**config.mk**
```make
export PLATFORM = asap7
export DESIGN_NAME = vc_mem_arb
export DESIGN_NICKNAME = d
export VERILOG_FILES = /design/src/rtl/vc_mem_arb.sv
export SDC_FILE = /design/constraint.sdc
export NUM_CORES = 1
export LEC_CHECK = 0
export BUFFER_PORTS_ARGS = -buffer_cell BUFx3_ASAP7_75t_R
export CAP_MARGIN = 30
export CORE_ASPECT_RATIO = 0.8
export CORE_MARGIN = 1.5
export CORE_UTILIZATION = 39
export CORNER = TC
export CTS_CLUSTER_SIZE = 14
export DETAILED_ROUTE_END_ITERATION = 6
export GPL_TIMING_DRIVEN = 0
export PLACE_DENSITY_LB_ADDON = 0.2
export SKIP_LAST_GASP = 1
export SLEW_MARGIN = 25
export SYNTH_ARGS = -nofsm -noshare
export SYNTH_HDL_FRONTEND = slang
export SYNTH_SLANG_ARGS = --single-unit
```
**constraint.sdc**
```tcl
# times in ps, capacitances in fF
create_clock -name clk -period 220 [get_ports clk]
set_input_delay 33 -clock clk [delete_from_list [all_inputs] [get_ports clk]]
set_output_delay 33 -clock clk [all_outputs]
set_load 0.5 [all_outputs]
```
**src/rtl/vc_mem_arb.sv**
```systemverilog
// rtl/vc_mem_arb.sv - shares the external line-fill/writeback port between the I and D cache engines
// One grant covers a whole line burst; a starvation counter bounds how long D can hold off I.
module vc_mem_arb #(
  parameter int PA         = 24,
  parameter int DW         = 16,
  parameter int LINE_BEATS = 4,
  parameter int STARVE     = 2
) (
  input  logic          clk,
  input  logic          rst_n,
  input  logic          i_req,
  input  logic [PA-1:0] i_addr,
  output logic          i_gnt,
  output logic          i_rvalid,
  output logic          i_done,
  input  logic          d_req,
  input  logic          d_wr,
  input  logic [PA-1:0] d_addr,
  input  logic [DW-1:0] d_wdata,
  output logic          d_gnt,
  output logic          d_rvalid,
  output logic          d_wready,
  output logic          d_done,
  output logic [DW-1:0] rdata,
  output logic          m_req,
  output logic          m_wr,
  output logic [PA-1:0] m_addr,
  output logic [DW-1:0] m_wdata,
  input  logic [DW-1:0] m_rdata,
  input  logic          m_valid
);

  localparam int BW  = (LINE_BEATS > 1) ? $clog2(LINE_BEATS) : 1;
  localparam int OFS = $clog2(LINE_BEATS * DW / 8);
  localparam int SW  = (STARVE > 0) ? $clog2(STARVE + 1) : 1;

  localparam logic [PA-1:0] LINE_MASK = {PA{1'b1}} << OFS;
  localparam logic [BW-1:0] LAST_BEAT = BW'(LINE_BEATS - 1);
  localparam logic [SW-1:0] STARVE_MAX = SW'(STARVE);

  typedef enum logic [1:0] {
    IDLE = 2'd0,
    XFER = 2'd1,
    GAP  = 2'd2
  } state_t;

  state_t        state;
  state_t        state_nxt;
  logic          owner_d;
  logic          wr_q;
  logic [PA-1:0] addr_q;
  logic [BW-1:0] beat;
  logic [SW-1:0] starve_cnt;

  logic          xfer;
  logic          arb;
  logic          d_win;
  logic          last;
  logic [PA-1:0] win_addr;

  assign xfer     = (state == XFER);
  assign arb      = (state == IDLE) && (i_req || d_req);
  // D wins a contended slot unless I has already been passed over STARVE times
  assign d_win    = d_req && (!i_req || (starve_cnt != STARVE_MAX));
  assign win_addr = (d_win ? d_addr : i_addr) & LINE_MASK;
  assign last     = xfer && m_valid && (beat == LAST_BEAT);

  always_comb begin
    state_nxt = state;
    case (state)
      IDLE:    if (i_req || d_req) state_nxt = XFER;
      XFER:    if (last) state_nxt = GAP;
      GAP:     state_nxt = IDLE;
      default: state_nxt = IDLE;
    endcase
  end

  always_ff @(posedge clk or negedge rst_n) begin
    if (!rst_n) begin
      state      <= IDLE;
      owner_d    <= 1'b0;
      wr_q       <= 1'b0;
      addr_q     <= '0;
      beat       <= '0;
      starve_cnt <= '0;
    end else begin
      state <= state_nxt;
      if (arb) begin
        owner_d <= d_win;
        wr_q    <= d_win && d_wr;
        addr_q  <= win_addr;
        beat    <= '0;
        if (d_win && i_req) begin
          if (starve_cnt != STARVE_MAX) starve_cnt <= starve_cnt + SW'(1);
        end else begin
          starve_cnt <= '0;
        end
      end else if (xfer && m_valid) begin
        beat <= beat + BW'(1);
      end
    end
  end

  // Strobes are the only paths from m_valid; everything else comes from registered state
  assign m_req    = xfer;
  assign m_wr     = wr_q;
  assign m_addr   = addr_q;
  assign i_gnt    = xfer && !owner_d;
  assign d_gnt    = xfer && owner_d;
  assign i_rvalid = i_gnt && m_valid;
  assign d_rvalid = d_gnt && !wr_q && m_valid;
  assign d_wready = d_gnt && wr_q && m_valid;
  assign i_done   = i_gnt && last;
  assign d_done   = d_gnt && last;
  assign rdata    = (xfer && !wr_q) ? m_rdata : '0;
  assign m_wdata  = (d_gnt && wr_q) ? d_wdata : '0;

endmodule

```
==> results of run 1 <==
-- power breakdown --
part           internal (mW)  total (mW)  switching, mW
Clock                 0.0444       0.101         0.0562
Combinational          0.528       0.847          0.320
Sequential             0.267       0.299         0.0319
-- synthesized netlist by cell type --
cell type	number	area, µm²
AO21x1	3	0.262
NOR2x1	2	0.175
AO32x1	2	0.233
BUFx6f	4	0.583
OR4x1	1	0.102
OA21x2	2	0.204
AND3x1	39	3.41
OAI21x1	1	0.117
AND2x2	5	0.437
AND2x4	1	0.146
DFFASRHQNx1	29	11.0
TIEHIx1	1	0.0437
OA31x2	1	0.219
AO31x2	1	0.233
BUFx2	16	1.17
OR3x1	43	3.76
INVx1	30	1.31
TIELOx1	1	0.0437
XNOR2x2	2	0.321
OA211x2	21	2.45
-- per-stage QoR --
step / std cells / util, % / hold WS [ps] / area (µm²) / power (mW)
floorplan: 235 / - / 11.8 / 27.9 / 0.685
global placement: 428 / 65.2 / 46.0 / 41.8 / 0.944
detailed placement: 428 / 65.2 / 46.3 / 41.8 / 0.950
CTS: 462 / 72.0 / 1.47 / 46.1 / 1.19
global route: 471 / 74.4 / 15.5 / 47.7 / 1.29
finish: 471 / 74.4 / 15.3 / 47.7 / 1.25
-- how the worst min path moves through the flow --
stage	cells after the start	end	from	slack [ps]
floorplan	0	beat[0]	rst_n	12
global placement	1	m_addr[8]	rst_n	46
detailed placement	1	m_addr[8]	rst_n	46
CTS	2	m_addr[8]	rst_n	1
global route	3	m_addr[11]	rst_n	16
finish	3	m_addr[8]	rst_n	15
-- cells in the final DEF (no fill, tap or decap), types with 2 or more instances in the layout --
cell type / count
DFFASRHQNx1: 29
TIEHIx1: 29
INVx1: 27
TIELOx1: 3
OA211x2: 21
AND2x4: 4
BUFx3: 154
OA21x2: 2
BUFx6f: 25
AND3x1: 37
BUFx2: 18
AND2x2: 2
AO21x1: 3
AO32x1: 2
AND3x4: 2
BUFx12f: 4
INVx2: 2
XNOR2x2: 2
OR3x1: 43
-- per-layer routing --
metal	GRT usage, %	vias to the layer above	part of all wire (%)
M1	-	1098	-
M2	16.6	1424	30
M3	16.2	271	47
M4	3.60	118	11
M5	6.47	0	11
M6	0	0	0
M7	0	-	0
-- logic make-up (layout without fill, tap and decap cells) --
kind of cell	after synthesis	count (layout)	share of synthesized area (%)
flops	29	29	41.9
compound gates	31	31	14.2
other cells	2	32	0.334
xor+xnor	2	2	1.22
buf+inv	50	234	11.7
simple gates	91	91	30.6
-- registers in the layout, indices dropped and copies added, names as in the netlist --
register	flops
starve_cnt	2
m_wr	1
m_addr	21
state	2
owner_d	1
beat	2
-- area by class of cell --
| cell class | count | area, µm² |
|---|---|---|
| Fill cell | 328 | 16.4 |
| Buffer | 19 | 2.41 |
| Sequential cell | 29 | 11.0 |
| Clock buffer | 7 | 0.612 |
| Inverter | 30 | 1.41 |
| Clock inverter | 1 | 0.0729 |
| Tie cell | 32 | 1.40 |
| Timing Repair Buffer | 176 | 16.6 |
| Timing Repair inverter | 1 | 0.0875 |
| Multi-Input combinational cell | 124 | 12.5 |
| Tap cell | 52 | 1.52 |
-- worst min-delay path, cell delays in order --
cell	delay (ps)
BUFx2	13
BUFx2	16
BUFx3	43
-- timing repair --
action	in CTS	in global routing
gates cloned	6	2
pin swaps	37	13
setup buffers	18	7
gates resized for setup	39	20
hold buffers	2	1
endpoints found under the setup margin	65	69
hold endpoints to repair	30	1
==> reports/metrics.cfg, run 1 <==
[die]
die_h_um=10.3
core-area_um2=64.1
rows=26
die-area_um2=126
pin_count=151
initial_core_util_pct=40.9
die_w_um=12.2

[placed_design]
pre_cts_slack_ps=-25.6
place_congestion=0.536
placement.io_buffers=141
dpl.hpwl_um=725

[worst_setup_path]
worstSetupEndpointType=primary output
startpoint=state[0]
reg2reg_from=state[0]
critPathMaxFanout=3
crit_type=reg2out
start_kind=flop
reg2reg_to=m_addr[19]
cp_top_family=simple AND/OR/NAND/NOR gates
path_common_cell=BUFx3
cp_slowest_stage_delay_ps=72
r2r_setup_slack_ps=-50
cp_data_required_time_ps=187
crit_arrival_ps=255
worstPathCellList=BUFx3 > OR4x1 > NOR2x1 > AND2x2 > BUFx3
endpoint=d_done
crit_buf_inv=2
r2r_cells=8
cp.depth=5
slowest_stage=DFFASRHQNx1

[routing]
m2Wirelength_um=293
viasPerCell=6.18
route.vias.total=2911
route.m4.wl_um=108
drt_iter0_drc=82
wire_per_inst_um=2.04
wl_m3_um=452
ant_nets=0
post-route-drc-count=0
first_pass_iters=3
wl_um=961

[sta]
fin_skew_ps=5.47
setup-violations-final=68
layout_setup_ws_ps=-68.1
tightest_slew_ps=92.1
finalHoldViolCount=0
fin_crit_ps=288
drv_slew=0
max-slew-margin-rel_pct=71.2
fmax_mhz=3470
period_share_pct=131
timing.setup.tns_ps=-3276
rsz0062_at_grt=yes

[final_layout]
num_antenna_cells=0
nNetsFinal=504
area_delta_synth_final_pct=81.9
drive_gt1_share_pct=58.0

[global_route]
grt_pass1_vias=2650
grt_first_pass_wirelength_um=1400
overflow=0
grt_max_degree=30
gr-usage-all-layers_pct=8.70

[status]
violations=setup timing
status=complete, but fails checks

[yosys]
syn-cell-area_um2=26.2
post_synth.cell_area_avg_um2=0.128
ys_seq_area_share_pct=41.9
syn-instance-count=205
synth-seq-cells=29
synth_warnings=1
synth.distinct_cells=20

[flow_run]
maxCapViolCount=0

[clock_network]
clk_latency_ps=52
cts_buffer_depth=2
h-tree-depth=2
cts_buffers=5
clkSinkCount=29
cts_tree=done
clkTransAtPathRegs_ps=31
root_buffer=BUFx2

[power]
p_leak_nw=46.3
peakVddDrop_uv=6390
pwr_density_cell_mw_per_mm2=26200

[min_path]
hold_path.class=in2async

(Power assumes the default switching activity.)
==> run 2: changes to the inputs <==
--- a/config.mk
+++ b/config.mk
@@ -9,7 +9,7 @@
 export CAP_MARGIN = 30
 export CORE_ASPECT_RATIO = 0.8
 export CORE_MARGIN = 1.5
-export CORE_UTILIZATION = 39
+export CORE_UTILIZATION = 46
 export CORNER = TC
 export CTS_CLUSTER_SIZE = 14
 export DETAILED_ROUTE_END_ITERATION = 6
==> constraint.sdc (replaced) <==
# times in ps, capacitances in fF
create_clock -name clk -period 335 [get_ports clk]
set_input_delay 50.25 -clock clk [delete_from_list [all_inputs] [get_ports clk]]
set_output_delay 50.25 -clock clk [all_outputs]
set_load 0.5 [all_outputs]
==> run 2 against run 1 <==
The run now ends clean. Sequential share of layout area grew 3.0 points. First-iteration DRC count shrank 11%. Count of clock-buffer cells in the layout rose by 1. Design area decreased by 11%. Critical path type unchanged. Critical endpoint is now m_wdata[12].
==> reports/metrics.cfg, run 2 (synthesized netlist as in run 1, its figures left out) <==
[global_route]
grt_pass1_vias=2709  ; +2.2%
gr-usage-all-layers_pct=9.46  ; +0.76 points
overflow=0  ; unchanged
grt_first_pass_wirelength_um=1370  ; -2.3%
grt_max_degree=30  ; unchanged

[worst_setup_path]
worstSetupEndpointType=primary output
crit_arrival_ps=264  ; +9 ps
startpoint=owner_d
cp_data_required_time_ps=285  ; +98 ps
cp_top_family=buffers and inverters
start_kind=flop
crit_type=reg2out
reg2reg_from=state[1]
crit_buf_inv=3  ; +1
path_common_cell=AND3x1
critPathMaxFanout=18  ; +15
slowest_stage=DFFASRHQNx1
worstPathCellList=INVx1 > AND3x1 > BUFx2 > AND3x1 > BUFx3
cp_slowest_stage_delay_ps=66  ; -7 ps

[die]
rows=24  ; -7.7%
initial_core_util_pct=48.0  ; +7.1 points
die-area_um2=112  ; -11%
core-area_um2=54.6  ; -15%
die_h_um=9.75  ; -5.6%
die_w_um=11.4  ; -6.0%
pin_count=151  ; unchanged

[clock_network]
cts.hold.buffers_added=0  ; -2
h-tree-depth=2  ; unchanged
cts_buffers=5  ; unchanged
clk_latency_ps=49  ; -2 ps
cts_buffer_depth=2  ; unchanged
cts_tree=done
clkTransAtPathRegs_ps=26  ; -5 ps
clkSinkCount=29  ; unchanged
root_buffer=BUFx2

[sta]
rsz0062_at_grt=no
tightest_slew_ps=89.5  ; -2.59 ps
finalHoldViolCount=0  ; unchanged
setup-violations-final=0  ; -100%
fmax_mhz=3180
max-slew-margin-rel_pct=72.0  ; +0.81 points
timing.setup.tns_ps=0  ; +3276 ps
period_share_pct=93.8
layout_setup_ws_ps=20.7  ; +88.8 ps
fin_skew_ps=3.32  ; -2.15 ps
drv_slew=0  ; unchanged
fin_crit_ps=314

[final_layout]
largest_register_ffs=21  ; unchanged
num_antenna_cells=0  ; unchanged
final_common_cell=BUFx3
area_delta_synth_final_pct=61.1
fin_cells=433  ; -8.1%
fin_util_pct=77.4  ; +2.9 points
nNetsFinal=470  ; -6.7%
most-common-layout-cells=143 x BUFx3, 43 x OR3x1, 39 x AND3x1
drive_gt1_share_pct=53.0  ; -5.0 points

[status]
status=complete, no violations

[power]
p_sw_mw=0.231  ; -43%
peakVddDrop_uv=4440  ; -31%
power_frac_seq_pct=28.3  ; +4.3 points
pwr-share-comb_pct=60.3  ; -7.7 points
power.total_mw=0.691  ; -45%
p_leak_nw=36.5  ; -21%
intPower_mw=0.460  ; -45%
pwr_density_cell_mw_per_mm2=16400  ; -37%
p_sw_share_pct=33.4  ; +0.68 points
p_clk_share_pct=11.3  ; +3.2 points

[routing]
viasPerCell=6.53  ; +5.7%
ant_nets=0  ; unchanged
wl_um=877  ; -8.7%
route.vias.total=2829  ; -2.8%
wire_per_inst_um=2.03  ; -0.73%
wl_m3_um=411  ; -9.1%
route.m4.wl_um=96  ; -11%
m2Wirelength_um=254  ; -13%
first_pass_iters=4  ; +1
drt_iter0_drc=73  ; -11%
post-route-drc-count=0  ; unchanged

[placed_design]
dpl.hpwl_um=749  ; +3.2%
dp_cells=424  ; -0.93%
pre_cts_slack_ps=50.2  ; +75.9 ps
placement.io_buffers=141  ; unchanged
place_congestion=0.581  ; +8.3%

[flow_run]
maxCapViolCount=0  ; unchanged

[min_path]
hold_path.class=in2async

==> run 2: final timing paths <==
path | to | slack (ps) | cells past startpoint
min reg2reg | state[1] | 72 | 1
min | m_addr[3] | 4 | 1
max reg2reg | m_addr[3] | 85 | 6
max in group asynchronous | m_wr | 304 | 1
min in group clk | m_wr | 19 | 2
max | m_wdata[12] | 21 | 5
==> run 2: worst reg2reg max path: stages, from the launching register on <==
cell and delay [ps]:
DFFASRHQNx1 81, AND2x4 33, OAI21x1 16, BUFx6f 25, BUFx6f 24, OR3x1 31
OA211x2 36
==> run 2: cell type report <==
| cell class | count | area [µm²] |
|---|---|---|
| plain buffers | 19 | 1.68 |
| clock buffers | 8 | 0.846 |
| fillers | 313 | 12.4 |
| inverters | 30 | 1.33 |
| multi-input cells | 124 | 12.1 |
| flip-flops and latches | 29 | 11.0 |
| well taps | 48 | 1.40 |
| tie cells | 32 | 1.40 |
| repair buffers | 143 | 12.5 |
==> run 2: power groups by stage <==
stage / logic (mW) / clock network (mW) / registers, mW
after CTS: 0.420 / 0.0788 / 0.196
after global placement: 0.409 / 0 / 0.200
after floorplan: 0.240 / 0 / 0.198
after detailed placement: 0.412 / 0 / 0.201
after global routing: 0.435 / 0.0823 / 0.198
final: 0.417 / 0.0783 / 0.196
==> run 2: layer usage <==
layer | global-route usage (%) | up-vias | share of wire (%)
M1 | - | 1030 | -
M2 | 16.9 | 1383 | 29
M3 | 19.1 | 294 | 47
M4 | 4.09 | 122 | 11
M5 | 6.36 | 0 | 13
M6 | 0 | 0 | 0
M7 | 0 | - | 0
==> run 2: per-stage QoR <==
| stage | instance area (µm²) | hold WS [ps] |
|---|---|---|
| 2_1_floorplan | 27.5 | 29.1 |
| 3_3_place_gp | 41.3 | 64.1 |
| 3_5_place_dp | 41.3 | 63.7 |
| 4_1_cts | 42.3 | 4.47 |
| 5_1_grt | 42.2 | 1.91 |
| 6_report | 42.2 | 3.57 |
==> run 2: what timing repair did <==
action	4_1_cts	5_1_grt
setup buffers	2	0
setup endpoints to repair	9	9
gates resized for setup	0	1
==> run 3: changes to the inputs <==
--- a/config.mk
+++ b/config.mk
@@ -9,8 +9,9 @@
 export CAP_MARGIN = 30
 export CORE_ASPECT_RATIO = 0.8
 export CORE_MARGIN = 1.5
-export CORE_UTILIZATION = 46
+export CORE_UTILIZATION = 30
 export CORNER = TC
+export CTS_BUF_LIST = BUFx4_ASAP7_75t_R BUFx8_ASAP7_75t_R BUFx16f_ASAP7_75t_R
 export CTS_CLUSTER_SIZE = 14
 export DETAILED_ROUTE_END_ITERATION = 6
 export GPL_TIMING_DRIVEN = 0
==> run 3 against run 2 <==
Clock skew about the same. Routed wire length up 1.4%. Cell count grew 2.5%. Setup slack lost 6.9 ps. Critical endpoint is now rdata[14]. First-iteration DRC count fell by 19%. Sequential power is essentially flat. Design area rose by 0.69%. Clock power is 0.6% higher.
==> reports/metrics.cfg, run 3 (synthesized netlist as in run 1, its figures left out) <==
[status]
status=complete, no violations

[clock_network]
root_buffer=BUFx4
cts_buffers=5  ; unchanged
cts_buffer_depth=2  ; unchanged
h-tree-depth=2  ; unchanged
clk_latency_ps=54  ; +5 ps
clkSinkCount=29  ; unchanged
cts_tree=done
clkTransAtPathRegs_ps=20  ; -6 ps
cts.hold.buffers_added=0  ; unchanged

[routing]
post-route-drc-count=0  ; unchanged
first_pass_iters=2  ; -2
ant_nets=0  ; unchanged
route.vias.total=2693  ; -4.8%
route.m4.wl_um=67  ; -30%
viasPerCell=6.07  ; -7.2%
m2Wirelength_um=292  ; +15%
wl_um=889  ; +1.4%
wire_per_inst_um=2.00  ; -1.1%
drt_iter0_drc=59  ; -19%
wl_m3_um=368  ; -10%

[sta]
drv_slew=0  ; unchanged
fin_skew_ps=3.31  ; -0.0116 ps
max-slew-margin-rel_pct=69.0  ; -3.0 points
finalHoldViolCount=0  ; unchanged
layout_setup_ws_ps=13.8  ; -6.88 ps
fmax_mhz=3110  ; -2.1%
setup-violations-final=0  ; unchanged
holdWs_ps=0.834  ; -2.74 ps
timing.setup.tns_ps=0  ; unchanged
period_share_pct=95.9  ; +2.1 points
tightest_slew_ps=99.2  ; +9.70 ps
rsz0062_at_grt=no
fin_crit_ps=321  ; +6.88 ps

[power]
p_sw_mw=0.227  ; -1.4%
p_clk_share_pct=11.5  ; +0.2 points
intPower_mw=0.460  ; -0.11%
power_frac_seq_pct=28.8  ; +0.5 points
power.total_mw=0.687  ; -0.55%
p_leak_nw=36.4  ; -0.16%
pwr_density_cell_mw_per_mm2=16200  ; -1.2%
peakVddDrop_uv=4890  ; +10%
pwr-share-comb_pct=59.7  ; -0.6 points
p_sw_share_pct=33.1  ; -0.29 points

[worst_setup_path]
cp.depth=5  ; unchanged
start_kind=flop
r2r_setup_slack_ps=83  ; about the same
critPathMaxFanout=10  ; -8
crit_type=reg2out
cp_data_required_time_ps=285  ; about the same
crit_arrival_ps=271  ; +7 ps
reg2reg_to=m_addr[21]
crit_buf_inv=3  ; unchanged
worstPathCellList=INVx1 > AND2x2 > BUFx2 > AND3x1 > BUFx3
endpoint=rdata[14]
startpoint=state[0]
cp_slowest_stage_delay_ps=72  ; +6 ps
cp_top_family=buffers and inverters
slowest_stage=DFFASRHQNx1
reg2reg_from=state[0]
r2r_cells=7  ; +1
worstSetupEndpointType=primary output

[final_layout]
ff_latch_area_um2=11.0  ; unchanged
largest_register_ffs=21  ; unchanged
postLayoutCellArea_um2=42.5  ; +0.69%
drive_gt1_share_pct=52.9  ; -0.12 points
fin_cells=444  ; +2.5%
fin_util_pct=50.4  ; -27 points
multi_input_area_um2=12.1  ; unchanged
fillers=503  ; +61%
most-common-layout-cells=143 x BUFx3, 43 x OR3x1, 39 x AND3x1
final_common_cell=BUFx3
num_antenna_cells=0  ; unchanged
area_delta_synth_final_pct=62.2
nNetsFinal=469  ; -0.21%

[global_route]
overflow=0  ; unchanged
grt_pass1_vias=2664  ; -1.7%
grt_first_pass_wirelength_um=1330  ; -2.9%
grt_max_degree=30  ; unchanged
gr-usage-all-layers_pct=6.90  ; -2.6 points

[die]
pin_count=151  ; unchanged
core-area_um2=84.4  ; +55%
rows=30  ; +25%
die_h_um=11.4  ; +16%
initial_core_util_pct=31.1  ; -17 points
die-area_um2=153  ; +37%
die_w_um=13.5  ; +18%

[placed_design]
pre_cts_slack_ps=47.2  ; -3.02 ps
placed_area_um2=41.6  ; +0.85%
dpl.hpwl_um=746  ; -0.43%
placement.io_buffers=141  ; unchanged
place_congestion=0.525  ; -9.6%
dp_cells=436  ; +2.8%

[flow_run]
maxCapViolCount=0  ; unchanged

[min_path]
hold_path.class=in2async

==> run 3: cell count changes in the layout (fill, tap and decap cells not counted), sizes merged <==
cell | before | now
INV | 30 | 31
BUF | 170 | 168
==> run 3: final cells by class <==
class / instances / share of cell area (%)
inverter: 30 / 3.12
timing repair buffer: 142 / 29.2
buffer: 19 / 3.98
sequential: 29 / 25.9
clock buffer: 7 / 1.85
tap: 60 / 4.12
clock inverter: 1 / 0.171
tie: 32 / 3.29
multi-input combinational: 124 / 28.4
==> run 3: what timing repair did <==
item	4_1_cts	5_1_grt
endpoints found under the setup margin	9	24
pin swaps	0	0
resized for setup	0	2
setup buffers	0	1
==> run 3: power by group through the flow <==
stage / logic (mW) / registers (mW) / clock network [mW]
after floorplan: 0.240 / 0.198 / 0
after global placement: 0.411 / 0.201 / 0
after detailed placement: 0.412 / 0.201 / 0
after CTS: 0.411 / 0.198 / 0.0809
after global routing: 0.434 / 0.200 / 0.0838
final: 0.410 / 0.198 / 0.0788
==> run 3: worst min path at each step <==
stage	start	endpoint	slack (ps)	depth (start not counted)
floorplan	rst_n	beat[0]	29	0
global placement	rst_n	m_addr[3]	65	1
detailed placement	rst_n	m_addr[3]	64	1
CTS	rst_n	m_addr[3]	4	1
global route	rst_n	m_addr[3]	2	1
finish	rst_n	m_addr[3]	0.8	1
==> run 3: metal layers <==
layer | GRT usage, % | vias up | part of all wire, %
M1 | - | 1028 | -
M2 | 13.1 | 1324 | 33
M3 | 12.6 | 211 | 41
M4 | 2.67 | 130 | 7.5
M5 | 6.04 | 0 | 18
M6 | 0 | 0 | 0
M7 | 0 | - | 0
